==> config.mk <==
export PLATFORM = asap7
export DESIGN_NAME = vga_layer_ctrl
export DESIGN_NICKNAME = d
export VERILOG_FILES = /design/src/rtl/vga_layer_ctrl.sv
export SDC_FILE = /design/constraint.sdc
export NUM_CORES = 1
export LEC_CHECK = 0
export ABC_CLOCK_PERIOD_IN_PS = 510
export BUFFER_PORTS_ARGS = -buffer_cell BUFx2_ASAP7_75t_R
export CORE_MARGIN = 1
export CORE_UTILIZATION = 45
export CORNER = TC
export CTS_BUF_LIST = BUFx8_ASAP7_75t_R BUFx16f_ASAP7_75t_R
export DETAILED_ROUTE_END_ITERATION = 6
export PLACE_DENSITY = 0.84
export SKIP_LAST_GASP = 1
export SLEW_MARGIN = 20
export SYNTH_ARGS = -nofsm -noshare
export SYNTH_HDL_FRONTEND = slang
export SYNTH_SLANG_ARGS = --single-unit
==> constraint.sdc <==
# times in ps, capacitances in fF
create_clock -name clk -period 510 [get_ports clk]
set_clock_uncertainty 5 [all_clocks]
set_input_delay 25.5 -clock clk [delete_from_list [all_inputs] [get_ports clk]]
set_output_delay 25.5 -clock clk [all_outputs]
set_load 3 [all_outputs]
==> src/rtl/vga_layer_ctrl.sv <==
// -----------------------------------------------------------------------------
// vga_layer_ctrl
//
// Parametrised VGA display controller: pixel-tick divider, horizontal/vertical
// timing generator, N-layer priority compositor with page selection and a
// registered RGB output. The blanking/sync flags are delayed to line up with
// the generator latency, so rgb, video_on, hsync and vsync all change together.
//
// Optional build macro:
//   VGA_LAYER_BORDER_EN - when defined, the outermost visible row/column is
//                         forced to red (12'hF00, MSB-aligned to RGB_W) over
//                         all layers, for monitor alignment.
//
// Ports:
//   clk          in   system clock
//   reset        in   synchronous active-high reset
//   page_sel     in   requested display page (taken at frame boundary only)
//   layer_page   in   page tag of layer i at [i*PAGE_W +: PAGE_W]
//   layer_global in   layer i shown on every page
//   layer_on     in   per-layer pixel-hit flags from the generators
//   layer_rgb    in   per-layer colour at [i*RGB_W +: RGB_W]
//   pixel_x/y    out  current horizontal/vertical counters
//   p_tick       out  one-clk pixel-tick strobe
//   frame_start  out  pulse on the tick where the counters wrap to (0,0)
//   page_cur     out  page currently displayed
//   video_on     out  visible-area flag aligned with rgb
//   hsync/vsync  out  sync outputs aligned with rgb
//   rgb          out  registered pixel colour
// -----------------------------------------------------------------------------
module vga_layer_ctrl #(
  parameter int               H_DISPLAY = 640,
  parameter int               H_FP      = 16,
  parameter int               H_SYNC    = 96,
  parameter int               H_BP      = 48,
  parameter int               V_DISPLAY = 480,
  parameter int               V_FP      = 10,
  parameter int               V_SYNC    = 2,
  parameter int               V_BP      = 33,
  parameter int               CLK_DIV   = 2,
  parameter logic             SYNC_POL  = 1'b0,
  parameter int               N_LAYERS  = 19,
  parameter int               PAGE_W    = 4,
  parameter int               RGB_W     = 12,
  parameter int               GEN_LAT   = 1,
  parameter logic [RGB_W-1:0] BG_RGB    = {RGB_W{1'b1}}
) (
  input  logic                       clk,
  input  logic                       reset,
  input  logic [PAGE_W-1:0]          page_sel,
  input  logic [N_LAYERS*PAGE_W-1:0] layer_page,
  input  logic [N_LAYERS-1:0]        layer_global,
  input  logic [N_LAYERS-1:0]        layer_on,
  input  logic [N_LAYERS*RGB_W-1:0]  layer_rgb,
  output logic [11:0]                pixel_x,
  output logic [11:0]                pixel_y,
  output logic                       p_tick,
  output logic                       frame_start,
  output logic [PAGE_W-1:0]          page_cur,
  output logic                       video_on,
  output logic                       hsync,
  output logic                       vsync,
  output logic [RGB_W-1:0]           rgb
);

  localparam int H_TOTAL = H_DISPLAY + H_FP + H_SYNC + H_BP;
  localparam int V_TOTAL = V_DISPLAY + V_FP + V_SYNC + V_BP;

  localparam logic [11:0] H_LAST   = 12'(H_TOTAL - 1);
  localparam logic [11:0] V_LAST   = 12'(V_TOTAL - 1);
  localparam logic [11:0] H_VIS    = 12'(H_DISPLAY);
  localparam logic [11:0] V_VIS    = 12'(V_DISPLAY);
  localparam logic [11:0] HS_START = 12'(H_DISPLAY + H_FP);
  localparam logic [11:0] HS_END   = 12'(H_DISPLAY + H_FP + H_SYNC - 1);
  localparam logic [11:0] VS_START = 12'(V_DISPLAY + V_FP);
  localparam logic [11:0] VS_END   = 12'(V_DISPLAY + V_FP + V_SYNC - 1);

  localparam int               DIV_W    = (CLK_DIV > 1) ? $clog2(CLK_DIV) : 1;
  localparam logic [DIV_W-1:0] DIV_LAST = DIV_W'(CLK_DIV - 1);

  // ---------------------------------------------------------------------------
  // Pixel-tick divider. The strobe is masked while reset is held so the tick
  // is low in the reset cycle even when CLK_DIV = 1.
  // ---------------------------------------------------------------------------
  logic [DIV_W-1:0] div_reg;
  logic [DIV_W-1:0] div_next;
  logic             tick;

  always_comb begin
    div_next = div_reg + 1'b1;
    if (div_reg == DIV_LAST) begin
      div_next = '0;
    end
  end

  always_ff @(posedge clk) begin
    if (reset) begin
      div_reg <= '0;
    end else begin
      div_reg <= div_next;
    end
  end

  assign tick = (div_reg == DIV_LAST) && !reset;

  // ---------------------------------------------------------------------------
  // Horizontal / vertical counters and frame-boundary page latch
  // ---------------------------------------------------------------------------
  logic [11:0]       h_reg;
  logic [11:0]       v_reg;
  logic [PAGE_W-1:0] page_cur_reg;
  logic              frame_end;

  assign frame_end = tick && (h_reg == H_LAST) && (v_reg == V_LAST);

  always_ff @(posedge clk) begin
    if (reset) begin
      h_reg <= '0;
      v_reg <= '0;
    end else if (tick) begin
      if (h_reg == H_LAST) begin
        h_reg <= '0;
        v_reg <= (v_reg == V_LAST) ? 12'd0 : v_reg + 12'd1;
      end else begin
        h_reg <= h_reg + 12'd1;
      end
    end
  end

  // The page only changes between frames; page_sel is ignored at all other
  // times so a frame never shows two pages.
  always_ff @(posedge clk) begin
    if (reset) begin
      page_cur_reg <= '0;
    end else if (frame_end) begin
      page_cur_reg <= page_sel;
    end
  end

  // ---------------------------------------------------------------------------
  // Raw timing flags derived from the counters
  // ---------------------------------------------------------------------------
  logic video_raw;
  logic hsync_raw;
  logic vsync_raw;

  assign video_raw = (h_reg < H_VIS) && (v_reg < V_VIS);
  assign hsync_raw = ((h_reg >= HS_START) && (h_reg <= HS_END)) ? SYNC_POL : ~SYNC_POL;
  assign vsync_raw = ((v_reg >= VS_START) && (v_reg <= VS_END)) ? SYNC_POL : ~SYNC_POL;

`ifdef VGA_LAYER_BORDER_EN
  localparam int PIPE_W = 4;
  localparam logic [11:0] H_EDGE = 12'(H_DISPLAY - 1);
  localparam logic [11:0] V_EDGE = 12'(V_DISPLAY - 1);
  // 12'hF00 left-aligned in a wide word, then the top RGB_W bits are kept.
  localparam logic [RGB_W+11:0] BORDER_WIDE = {12'hF00, {RGB_W{1'b0}}};
  localparam logic [RGB_W-1:0]  BORDER_RGB  = BORDER_WIDE[RGB_W+11 -: RGB_W];

  logic border_raw;
  assign border_raw = video_raw &&
                      ((h_reg == 12'd0) || (h_reg == H_EDGE) ||
                       (v_reg == 12'd0) || (v_reg == V_EDGE));
`else
  localparam int PIPE_W = 3;
`endif

  // Bit layout of the delay line: {[border,] vsync, hsync, video}
  localparam logic [PIPE_W-1:0] PIPE_IDLE = PIPE_W'({~SYNC_POL, ~SYNC_POL, 1'b0});

  logic [PIPE_W-1:0] pipe_in;
  logic [PIPE_W-1:0] pipe_out;

`ifdef VGA_LAYER_BORDER_EN
  assign pipe_in = {border_raw, vsync_raw, hsync_raw, video_raw};
`else
  assign pipe_in = {vsync_raw, hsync_raw, video_raw};
`endif

  // ---------------------------------------------------------------------------
  // Delay line matching the generator latency (GEN_LAT ticks)
  // ---------------------------------------------------------------------------
  generate
    if (GEN_LAT > 0) begin : g_pipe
      logic [PIPE_W-1:0] stage_reg [GEN_LAT];

      always_ff @(posedge clk) begin
        if (reset) begin
          for (int i = 0; i < GEN_LAT; i++) begin
            stage_reg[i] <= PIPE_IDLE;
          end
        end else if (tick) begin
          stage_reg[0] <= pipe_in;
          for (int i = 1; i < GEN_LAT; i++) begin
            stage_reg[i] <= stage_reg[i-1];
          end
        end
      end

      assign pipe_out = stage_reg[GEN_LAT-1];
    end else begin : g_no_pipe
      assign pipe_out = pipe_in;
    end
  endgenerate

  // ---------------------------------------------------------------------------
  // Priority compositor: lowest-index eligible layer wins
  // ---------------------------------------------------------------------------
  logic [N_LAYERS-1:0] eligible;
  logic [RGB_W-1:0]    layer_colour;
  logic [RGB_W-1:0]    pixel_colour;

  genvar gi;
  generate
    for (gi = 0; gi < N_LAYERS; gi++) begin : g_elig
      assign eligible[gi] = layer_on[gi] &&
                            (layer_global[gi] ||
                             (layer_page[gi*PAGE_W +: PAGE_W] == page_cur_reg));
    end
  endgenerate

  // Scanning from the highest index down lets lower indices overwrite.
  always_comb begin
    layer_colour = BG_RGB;
    for (int i = N_LAYERS - 1; i >= 0; i--) begin
      if (eligible[i]) begin
        layer_colour = layer_rgb[i*RGB_W +: RGB_W];
      end
    end
  end

  always_comb begin
    pixel_colour = layer_colour;
    if (!pipe_out[0]) begin
      pixel_colour = '0;
    end
`ifdef VGA_LAYER_BORDER_EN
    else if (pipe_out[3]) begin
      pixel_colour = BORDER_RGB;
    end
`endif
  end

  // ---------------------------------------------------------------------------
  // Output register: all four display outputs update on the same tick
  // ---------------------------------------------------------------------------
  logic [RGB_W-1:0] rgb_reg;
  logic             video_reg;
  logic             hsync_reg;
  logic             vsync_reg;

  always_ff @(posedge clk) begin
    if (reset) begin
      rgb_reg   <= '0;
      video_reg <= 1'b0;
      hsync_reg <= ~SYNC_POL;
      vsync_reg <= ~SYNC_POL;
    end else if (tick) begin
      rgb_reg   <= pixel_colour;
      video_reg <= pipe_out[0];
      hsync_reg <= pipe_out[1];
      vsync_reg <= pipe_out[2];
    end
  end

  assign pixel_x     = h_reg;
  assign pixel_y     = v_reg;
  assign p_tick      = tick;
  assign frame_start = frame_end;
  assign page_cur    = page_cur_reg;
  assign video_on    = video_reg;
  assign hsync       = hsync_reg;
  assign vsync       = vsync_reg;
  assign rgb         = rgb_reg;

endmodule

; ---- Word-level counts from Yosys, hierarchy flattened
; Memories as Yosys holds them, arrays and structs flattened.
; Index checks and enable logic that the tools add are counted.
[word_totals]
wordCells = 118
in_bits = 348
latchBits = 0
reg_bits = 44
mem_bits_rw = 3
mem_bits_ro = 0
memories = 1
output_inout_bits = 45
[mem_list]
columns = name, depth, word_bits, rd, rd_ports_with_merged_regs, write_ports, line
row1 = g_pipe.stage_reg, 1, 3, 1, 0, 1, 183  ; logic [PIPE_W-1:0] stage_reg [GEN_LAT];
[op_classes]
multipliers = 0
n_mux = 31
n_addsub = 3
div_mod_pow = 0
magnitude_cmp = 6
n_bitwise = 0
shift = 0
n_reduce_logical = 48
n_eq_ne = 21
[op_table]
columns = op, count
row1 = $mux W12, 22
row2 = $eq A4 B4 Y1, 19
row3 = $logic_and A1 B1 Y1, 25
row4 = $add A12 B1 Y12 const B, 2
row5 = $eq A12 B10 Y1 const B, 2
row6 = $logic_or A1 B1 Y1, 19
row7 = $ge A12 B10 Y1 const B, 1
row8 = $ge A12 B9 Y1 const B, 1
row9 = $le A12 B10 Y1 const B, 1
row10 = $le A12 B9 Y1 const B, 1
row11 = $lt A12 B10 Y1 const B, 1
row12 = $lt A12 B9 Y1 const B, 1
row13 = $mux W1, 8
row14 = $mux W3, 1
row15 = $reduce_or A3 Y1, 1
row16 = $reduce_and A2 Y1, 1
row17 = $reduce_or A2 Y1, 1
row18 = $add A1 B1 Y1 const B, 1
row19 = $logic_not A1 Y1, 1

; ---- Logic depth before layout (Yosys ltp)
; Gate-level depths: netlist of the first run.
[depth]
depth_word = 23
ltp_mapped = 13
mapped_depth_nobuf = 10

; ---- Worst setup path after synthesis of the first run
; OpenSTA, ideal clock, no wires.
[synth_path]
path_kind = register -> register
startpoint = register page_cur_reg[2] (netlist: page_cur[2])
endpoint = register rgb_reg[0] (netlist: rgb[0])
stages_incl_launch_ff = 13
t_arrival_ps = 385.6
setup_slack_ps = 99.3
synth_period_minus_slack_ps = 410.7
required_time_ps = 484.9
n_path_buf = 2
path_cell_list = DFFHQNx1 BUFx6f XNOR2x2 OR4x1 AO21x1 BUFx3 OA211x2 AO222x2 AO21x1 AO21x1 AND3x1 OAI21x1 AO222x2
[synth_via]
elab_chain_len = 23
[synth_rtl]
columns = item, line
row1 = from (decl), 110  ; logic [PAGE_W-1:0] page_cur_reg;
row2 = from (signal assigned), 135  ; page_cur_reg <= page_sel;
row3 = $eq A4 B4 Y1, 216  ; (layer_page[gi*PAGE_W +: PAGE_W] == page_cur_reg));
row4 = $logic_or A1 B1 Y1, 215  ; (layer_global[gi] ||
row5 = $logic_and A1 B1 Y1, 214  ; assign eligible[gi] = layer_on[gi] &&
row6 = $mux W12 (18 in a row), 224  ; if (eligible[i]) begin
row7 = $mux W12 (*), 224
row8 = $mux W12 (*), 232  ; if (!pipe_out[0]) begin
row9 = to (signal assigned), 257  ; rgb_reg <= pixel_colour;
row10 = to (decl), 245  ; logic [RGB_W-1:0] rgb_reg;
; Mark *: on every way between the ends. The rest lies on a longest branch, timed or not.
; A chain may end at the register's enable or synchronous reset.

; ---- Worst setup path after layout of the first run
; Ends and elaborated chain as after synthesis.

==> out/metrics.cfg, run 1 <==
[outcome]
outcome = complete, no violations

[yosys]
syn_area_um2 = 81.9
synth-main-ff-cell = DFFHQNx1
synth_comb_area_leader = compound AO/OA/AOI/OAI gates
synth.distinct_cells = 35
ys_async_sr_fraction_pct = 0
synth_xor_area_share_pct = 16.5
yosysTopAreaCell = DFFHQNx1
syn-instance-count = 743
yosysMostFrequentCell = INVx1
yosysWarnings = 1
syn_avg_cell_area_um2 = 0.110
yosys-top-cells-count = INVx1 (177), XOR2x2 (73), DFFHQNx1 (47)
synthAdderAreaFrac_pct = 0
synth_top_area_share_pct = 16.7
synth_fp_nets = 1091
ys_seq_area_share_pct = 16.7
synth.area.top_cells = DFFHQNx1 (17%), XOR2x2 (14%), INVx1 (9.5%)
synth_simple_gate_area_share_pct = 22.9
ys_seq_elements = 47
synth_compound_area_share_pct = 29.6

[critical_path]
r2r_cells = 10
cp_max_fo = 15
path_class = reg2reg
crit_path_end_kind = flop
r2r-start = page_cur[2]
cp-startpoint = page_cur[2]
cp_data_arrival_time_ps = 506
crit_path_start_kind = flop
required_ps = 550

[global_routing]
grt_start_max_net_pins = 38
grt.busiest_layer = M2
grt_pass1_vias = 8393
grtUsageTotal_pct = 14.2
grt_pass1_wl_mm = 4.34
m4_usage_pct = 7.22
use_m2_pct = 29.6
m3_usage_pct = 25.3
gr-total-overflow = 0

[clocking]
clk_path_buf_depth = 2
cts_made_buffers = 5
cts_tree = done
clkTransAtPathRegs_ps = 18
clock_latency_ps = 50
cts.sinks = 47
htreeDepth = 2
postCtsResizedCells = 0
clockRootBuffer = BUFx8

[sta]
whs_ps = 2.10
tightest_slew_ps = 181
period_minus_slack_ps = 467
setup_viol = 0
slew_headroom_pct = 43.3
min_period_over_period_pct = 91.5
max_freq_mhz = 2140
maxSlewViolCount = 0
final_hold_viol_count = 0
fin_tns_setup_ps = 0
rsz0062_at_grt = false

[place]
dp_hpwl_mm = 2.55
gp_routability_congestion = 0.664
dp_cells = 1194
io_buffers = 392
dpl_cell_area_um2 = 110

[power]
p_sw_mw = 0.105
swShare_pct = 30.5
power.internal_mw = 0.238
ir_drop_mv = 1.82
power_leakage_nw = 97.6
seq_power_share_pct = 32.9
powerDensity_mw_per_mm2 = 3060
combPwrFrac_pct = 45.6
clockPowerShare_pct = 21.4

[layout]
layout-drive-gt1-share_pct = 57.7
fin_area_um2 = 112
final_cells = 1215
finish.net_count = 1464
area_delta_synth_final_pct = 37.1
diodes = 0
finish.utilization_pct = 63.1

[detailed_routing]
drt_iter0_drc = 220
drc = 0
routed_via_density = 7.26
avgRoutedWirePerCell_um = 2.43
first_pass_iters = 4
ant_nets = 0
vias = 8816
drt_wl_total_mm = 2.95

[min_path]
min_from = reset
hp-class = in2reg
hold_path_depth = 3

[die]
fp.dieH_um = 15.5
core_area_um2 = 178
pin_count = 393
die_area_um2 = 240
initial_utilization_pct = 46.0
rows = 49
chipWidth_um = 15.5

[flow_run]
maxCapViolCount = 0

==> worst paths after layout <==
path                            endpoint  slack, ps
setup reg to reg                  rgb[0]         43
hold / removal               pixel_x[11]          2
setup / recovery                  rgb[0]         43
hold reg to reg   g_pipe.stage_reg[0][1]         50
==> stage by stage <==
stage / total power [mW] / setup slack, ps
2_1_floorplan: 0.212 / 99.3
3_3_place_gp: 0.269 / 57.2
3_5_place_dp: 0.270 / 48.9
4_1_cts: 0.342 / 46.3
5_1_grt: 0.352 / 33.2
6_report: 0.343 / 43.4
==> power groups by stage <==
stage / clock network (mW) / registers [mW] / logic (mW)
after floorplan: 0 / 0.117 / 0.0950
after global placement: 0 / 0.117 / 0.152
after detailed placement: 0 / 0.117 / 0.153
after CTS: 0.0739 / 0.113 / 0.155
after global routing: 0.0769 / 0.113 / 0.162
final: 0.0735 / 0.113 / 0.157
==> routing by layer <==
layer  vias up  wire length (um)
M1        3331                 -
M2        4376               953
M3         869              1230
M4         236               460
M5           2               303
M6           2                 0
M7           -                 3
==> kinds of logic (layout without fill, tap and decap cells) <==
kind of cell	Yosys count	after routing
buffers and inverters	225	599
and+or+nand+nor	201	201
AOI/OAI and AO/OA	186	186
xor gates and xnor gates	84	84
DFF	47	47
==> layout make-up <==
cell class / count / area, um^2
sequential: 47 / 13.7
tap: 98 / 2.86
clock buffer: 5 / 0.875
fill: 973 / 65.7
timing repair buffer: 414 / 30.4
clock inverter: 3 / 0.190
multi-input combinational: 471 / 56.4
inverter: 177 / 7.74
==> worst max-delay path, stage by stage, from the launching register on <==
cell      delay (ps)
DFFHQNx1          89
BUFx3             51
XOR2x2            41
AND4x1            30
OA21x2            43
NOR2x1            52
AO222x2           54
INVx1              9
AND3x1            29
OAI21x1           12
AO222x2           43
==> cells in the final DEF (no fill, tap or decap), types with 3 or more instances in the layout <==
cell type	instances
AND2x2	38
AND3x1	42
AND4x1	36
AO21x1	33
AO221x1	12
AO222x2	36
AO22x1	12
AOI21x1	3
AOI22x1	12
BUFx2	405
BUFx3	7
BUFx8	5
DFFHQNx1	47
INVx1	178
NAND2x1	17
NOR2x1	21
OA211x2	28
OA21x2	13
OA222x2	12
OAI21x1	23
OR2x2	9
OR3x1	11
OR4x1	19
XNOR2x2	10
XOR2x2	73
==> what timing repair did <==
item,in CTS,in global routing
hold endpoints to repair,14,0
setup buffers,0,0
hold buffers,13,0
Power figures use the tool's default switching activity.
==> run 2: changes to the inputs <==
--- a/config.mk
+++ b/config.mk
@@ -5,7 +5,7 @@
 export SDC_FILE = /design/constraint.sdc
 export NUM_CORES = 1
 export LEC_CHECK = 0
-export ABC_CLOCK_PERIOD_IN_PS = 510
+export ABC_CLOCK_PERIOD_IN_PS = 560
 export BUFFER_PORTS_ARGS = -buffer_cell BUFx2_ASAP7_75t_R
 export CORE_MARGIN = 1
 export CORE_UTILIZATION = 45
==> constraint.sdc (replaced) <==
# times in ps, capacitances in fF
create_clock -name clk -period 560 [get_ports clk]
set_clock_uncertainty 5 [all_clocks]
set_input_delay 28 -clock clk [delete_from_list [all_inputs] [get_ports clk]]
set_output_delay 28 -clock clk [all_outputs]
set_load 3 [all_outputs]
==> out/metrics.cfg, run 2 (same netlist as run 1, synthesis figures left out) <==
[outcome]
outcome = complete, no violations  ; unchanged

[detailed_routing]
drc = 0  ; unchanged
drt_wl_total_mm = 2.89  ; was 2.95 mm
avgRoutedWirePerCell_um = 2.40  ; was 2.43 um
first_pass_iters = 4  ; unchanged
ant_nets = 0  ; unchanged
drt_iter0_drc = 279  ; was 220
vias = 8542  ; was 8816
routed_via_density = 7.09  ; was 7.26

[power]
power_leakage_nw = 96.3  ; was 97.6 nW
total_power_mw = 0.309  ; was 0.343 mW
powerDensity_mw_per_mm2 = 2780  ; was 3060 mW/mm^2
ir_drop_mv = 1.41  ; was 1.82 mV

[clocking]
clockRootBuffer = BUFx8  ; unchanged
clock_latency_ps = 49  ; was 50 ps
cts_setup_buffers = 0  ; unchanged
clkTransAtPathRegs_ps = 18  ; about the same
cts_made_buffers = 5  ; unchanged
clk_path_buf_depth = 2  ; unchanged
htreeDepth = 2  ; unchanged
cts_tree = done  ; unchanged
cts.sinks = 47  ; unchanged

[sta]
min_period_over_period_pct = 85.2  ; was 91.5%
maxSlewViolCount = 0  ; unchanged
period_minus_slack_ps = 477  ; was 467 ps
setup_viol = 0  ; unchanged
rsz0062_at_grt = false  ; unchanged
final_hold_viol_count = 0  ; unchanged
slew_headroom_pct = 42.1  ; was 43.3%
whs_ps = 1.24  ; was 2.10 ps
tightest_slew_ps = 185  ; was 181 ps
fin_tns_setup_ps = 0  ; unchanged
max_freq_mhz = 2100  ; was 2140 MHz
setup_ws_ps = 82.7  ; was 43.4 ps

[critical_path]
path_class = reg2reg  ; unchanged
cp_data_arrival_time_ps = 517  ; was 506 ps
required_ps = 600  ; was 550 ps
crit_path_end_kind = flop  ; unchanged
crit_path_start_kind = flop  ; unchanged
cp_max_fo = 15  ; unchanged

[layout]
finish.net_count = 1454  ; was 1464
finish.utilization_pct = 62.6  ; was 63.1%
area_delta_synth_final_pct = 35.9  ; was 37.1%
final_common_cell = BUFx2  ; unchanged
layout-drive-gt1-share_pct = 57.2  ; was 57.7%
layout_common_cells = BUFx2 (398), INVx1 (178), XOR2x2 (73)  ; was BUFx2 (405), INVx1 (178), XOR2x2 (73)
diodes = 0  ; unchanged
multiInputGateArea_um2 = 56.4  ; unchanged
regArea_um2 = 13.7  ; unchanged
final_cells = 1204  ; was 1215
fin_area_um2 = 111  ; was 112 um^2
num-fill-cells = 995  ; was 973

[global_routing]
grt_pass1_vias = 8157  ; was 8393
grtUsageTotal_pct = 14.0  ; was 14.2%
grt_pass1_wl_mm = 4.26  ; was 4.34 mm
gr-total-overflow = 0  ; unchanged
grt_start_max_net_pins = 38  ; unchanged

[place]
gp_routability_congestion = 0.649  ; was 0.664
io_buffers = 392  ; unchanged
dp_cells = 1191  ; was 1194
dpl_cell_area_um2 = 110  ; about the same
post-place-ws_ps = 85.6  ; was 48.9 ps
dp_hpwl_mm = 2.50  ; was 2.55 mm

[die]
core_area_um2 = 178  ; unchanged
initial_utilization_pct = 46.0  ; unchanged
fp.dieH_um = 15.5  ; unchanged
rows = 49  ; unchanged
pin_count = 393  ; unchanged
chipWidth_um = 15.5  ; unchanged
die_area_um2 = 240  ; unchanged

[flow_run]
maxCapViolCount = 0  ; unchanged

[min_path]
hp-class = in2reg  ; unchanged

## run 2: changes by cell type in the layout (fill, tap and decap cells not counted), sizes merged
cell	change
BUF	-10
INV	-1
## run 2: worst max-delay path: stages (launching register included)
cell and delay, ps:
DFFHQNx1 94, BUFx3 52, XOR2x2 40, AND4x1 27, OA21x2 42, NOR2x1 52
AO222x2 55, INVx1 10, AND3x1 29, OAI21x1 11, AO222x2 46
## run 2: what timing repair did
item                                   CTS  global route
endpoints found under the hold margin    6             1
resized for setup                        0             0
hold buffers                             5             1
## run 2: per-layer routing
metal	GRT usage, %	vias to the layer above	wire, um
M5	8.18	0	298
M1	-	3310	-
M4	6.64	246	445
M2	29.5	4216	931
M7	0	-	0
M6	0	0	0
M3	24.9	770	1210
## run 2: power breakdown
group / internal (mW) / total (mW) / switching, mW
registers: 0.102 / 0.103 / 0.00115
logic: 0.0821 / 0.141 / 0.0591
clock network: 0.0316 / 0.0649 / 0.0332
## run 2: cell type report
cell class | count | area share (%)
Inverter | 177 | 6.96
Timing Repair Buffer | 404 | 26.5
Tap cell | 98 | 2.57
Sequential cell | 47 | 12.3
Multi-Input combinational cell | 471 | 50.7
Clock buffer | 5 | 0.786
Clock inverter | 2 | 0.105
## run 2: worst paths after layout
check | start | endpoint | slack, ps | cells past startpoint
worst max register to register | page_cur[1] | rgb[0] | 83 | 10
worst min register to register | g_pipe.stage_reg[0][1] | g_pipe.stage_reg[0][1] | 50 | 1
worst min-delay path | layer_rgb[5] | rgb[5] | 1 | 2
worst max-delay path | page_cur[1] | rgb[0] | 83 | 10
==> run 3: changes to the inputs <==
--- a/config.mk
+++ b/config.mk
@@ -5,14 +5,15 @@
 export SDC_FILE = /design/constraint.sdc
 export NUM_CORES = 1
 export LEC_CHECK = 0
-export ABC_CLOCK_PERIOD_IN_PS = 560
+export ABC_CLOCK_PERIOD_IN_PS = 420
 export BUFFER_PORTS_ARGS = -buffer_cell BUFx2_ASAP7_75t_R
 export CORE_MARGIN = 1
-export CORE_UTILIZATION = 45
+export CORE_UTILIZATION = 42
 export CORNER = TC
 export CTS_BUF_LIST = BUFx8_ASAP7_75t_R BUFx16f_ASAP7_75t_R
 export DETAILED_ROUTE_END_ITERATION = 6
-export PLACE_DENSITY = 0.84
+export HOLD_SLACK_MARGIN = 3.0
+export PLACE_DENSITY = 0.82
 export SKIP_LAST_GASP = 1
 export SLEW_MARGIN = 20
 export SYNTH_ARGS = -nofsm -noshare
==> constraint.sdc (replaced) <==
# times in ps, capacitances in fF
create_clock -name clk -period 420 [get_ports clk]
set_clock_uncertainty 5 [all_clocks]
set_input_delay 21 -clock clk [delete_from_list [all_inputs] [get_ports clk]]
set_output_delay 21 -clock clk [all_outputs]
set_load 3 [all_outputs]
==> out/metrics.cfg, run 3 (same netlist as run 1, synthesis figures left out) <==
[sta]
fin_tns_setup_ps = 0  ; unchanged
period_minus_slack_ps = 415  ; was 477 ps
rsz0062_at_grt = true  ; was false
final_hold_viol_count = 0  ; unchanged
setup_viol = 0  ; unchanged
max_freq_mhz = 2410  ; was 2100 MHz
whs_ps = 9.94  ; was 1.24 ps
maxSlewViolCount = 0  ; unchanged
slew_headroom_pct = 72.1  ; was 42.1%
tightest_slew_ps = 89.2  ; was 185 ps
min_period_over_period_pct = 98.7  ; was 85.2%
setup_ws_ps = 5.43  ; was 82.7 ps

[global_routing]
grt_pass1_vias = 8352  ; was 8157
grt_start_max_net_pins = 19  ; was 38
grtUsageTotal_pct = 13.8  ; was 14.0%
grt_pass1_wl_mm = 4.45  ; was 4.26 mm
gr-total-overflow = 0  ; unchanged

[die]
die_area_um2 = 255  ; was 240 um^2
initial_utilization_pct = 42.7  ; was 46.0%
pin_count = 393  ; unchanged
rows = 51  ; was 49
chipWidth_um = 16.0  ; was 15.5 um
fp.dieH_um = 16.0  ; was 15.5 um
core_area_um2 = 192  ; was 178 um^2

[power]
power.internal_mw = 0.324  ; was 0.216 mW
p_sw_mw = 0.137  ; was 0.0935 mW
power_leakage_nw = 105  ; was 96.3 nW
ir_drop_mv = 2.89  ; was 1.41 mV
combPwrFrac_pct = 43.0  ; was 45.7%
powerDensity_mw_per_mm2 = 3960  ; was 2780 mW/mm^2
seq_power_share_pct = 29.6  ; was 33.3%
total_power_mw = 0.461  ; was 0.309 mW
clockPowerShare_pct = 27.4  ; was 21.0%
swShare_pct = 29.7  ; was 30.2%

[outcome]
outcome = complete, no violations  ; unchanged

[clocking]
clock_latency_ps = 51  ; was 49 ps
clk_path_buf_depth = 2  ; unchanged
cts_made_buffers = 5  ; unchanged
clkTransAtPathRegs_ps = 20  ; was 18 ps
clockRootBuffer = BUFx8  ; unchanged
htreeDepth = 2  ; unchanged
cts.sinks = 47  ; unchanged
cts_tree = done  ; unchanged

[critical_path]
cp_top_family = simple AND/OR/NAND/NOR gates  ; was compound AO/OA/AOI/OAI gates
slowest_delay_ps = 76  ; was 94 ps
required_ps = 453  ; was 600 ps
r2r-start = page_cur[0]  ; was page_cur[1]
cp_data_arrival_time_ps = 447  ; was 517 ps
crit_path_end_kind = flop  ; unchanged
cp_num_buf_inv = 2  ; unchanged
slowest_stage = DFFHQNx2  ; was DFFHQNx1
timing.rr.end = rgb[9]  ; was rgb[0]
r2r_cells = 12  ; was 10
endpoint = rgb[9]  ; was rgb[0]
path_class = reg2reg  ; unchanged
cp-startpoint = page_cur[0]  ; was page_cur[1]
rrSetupSlack_ps = 5  ; was 83 ps
crit_cells = 12  ; was 10
path_cells = BUFx6f, XOR2x2, AND4x1, OAI21x1, BUFx6f, AND4x1, OR4x1, AO21x1, AO21x1, AND3x1, OAI21x1, AO222x2  ; was BUFx3, XOR2x2, AND4x1, OA21x2, NOR2x1, AO222x2, INVx1, AND3x1, OAI21x1, AO222x2
crit_path_start_kind = flop  ; unchanged
cp_max_fo = 18  ; was 15

[min_path]
hold_path_depth = 3  ; was 2
hp-class = in2reg  ; unchanged

[place]
gp_routability_congestion = 0.641  ; was 0.649
io_buffers = 392  ; unchanged
dp_hpwl_mm = 2.64  ; was 2.50 mm
post-place-ws_ps = 0.337  ; was 85.6 ps

[layout]
final_common_cell = BUFx2  ; unchanged
multiInputGateArea_um2 = 57.0  ; was 56.4 um^2
regArea_um2 = 13.7  ; about the same
layout_common_cells = BUFx2 (411), INVx1 (177), XOR2x2 (73)  ; was BUFx2 (398), INVx1 (178), XOR2x2 (73)
diodes = 0  ; unchanged
layout-drive-gt1-share_pct = 59.4  ; was 57.2%
finish.net_count = 1496  ; was 1454
num-fill-cells = 1002  ; was 995
area_delta_synth_final_pct = 42.3  ; was 35.9%

[flow_run]
maxCapViolCount = 0  ; unchanged

[detailed_routing]
routed_via_density = 7.22  ; was 7.09
drt_iter0_drc = 224  ; was 279
first_pass_iters = 4  ; unchanged
avgRoutedWirePerCell_um = 2.47  ; was 2.40 um
vias = 9037  ; was 8542
ant_nets = 0  ; unchanged
drc = 0  ; unchanged
drt_wl_total_mm = 3.09  ; was 2.89 mm

[run 3: repair_timing]
action,CTS,global route
pin swaps,0,5
hold endpoints to repair,18,0
hold buffers,18,0
setup endpoints to repair,10,12
resized for setup,2,11
gates cloned,0,3
setup buffers,0,12
[run 3: worst min path at each step]
stage,from,endpoint,slack [ps]
after floorplan,reset,pixel_x[11],11
after global placement,reset,pixel_x[11],35
after detailed placement,reset,pixel_x[11],35
after CTS,layer_rgb[10],rgb[10],9
after global routing,layer_rgb[10],rgb[10],9
final,layer_rgb[8],rgb[8],10
[run 3: area by class of cell]
type	instances	share of cell area (%)
clock buffer	7	1.30
clock inverter	1	0.100
inverter	177	6.65
multi-input combinational	473	48.9
sequential	47	11.8
tap	102	2.55
timing repair buffer	444	28.7
[run 3: power by group through the flow]
stage	Sequential, mW	Clock, mW	Combinational (mW)
detailed placement	0.142	0	0.190
floorplan	0.142	0	0.115
CTS	0.137	0.126	0.194
finish	0.136	0.126	0.198
global route	0.136	0.131	0.205
global placement	0.142	0	0.189
[run 3: worst register-to-register path: cells and delay by family (launching register included)]
| family | cells | stage delay [ps] |
|---|---|---|
| XOR/XNOR | 1 | 34 |
| AND/OR/NAND/NOR | 4 | 124 |
| buffers and inverters | 2 | 59 |
| AO/OA/AOI/OAI | 5 | 105 |
| flip-flops | 1 | 76 |
[run 3: layer usage]
| metal | track usage, % | part of all wire, % | up-vias | routed length [um] |
|---|---|---|---|---|
| M7 | 0 | 0 | - | 0 |
| M3 | 25.7 | 43 | 975 | 1320 |
| M4 | 6.28 | 16 | 262 | 492 |
| M6 | 0 | 0.065 | 0 | 2 |
| M5 | 7.31 | 8.9 | 2 | 275 |
| M2 | 28.7 | 32 | 4399 | 993 |
| M1 | - | - | 3399 | - |
[run 3: metrics by stage]
step / instance area [um^2] / std cells / util, %
after CTS: 115 / 1236 / 59.8
final: 116 / 1251 / 60.7
after detailed placement: 112 / 1210 / 58.2
after global routing: 116 / 1251 / 60.7
after floorplan: 81.9 / 743 / -
after global placement: 112 / 1210 / 58.2
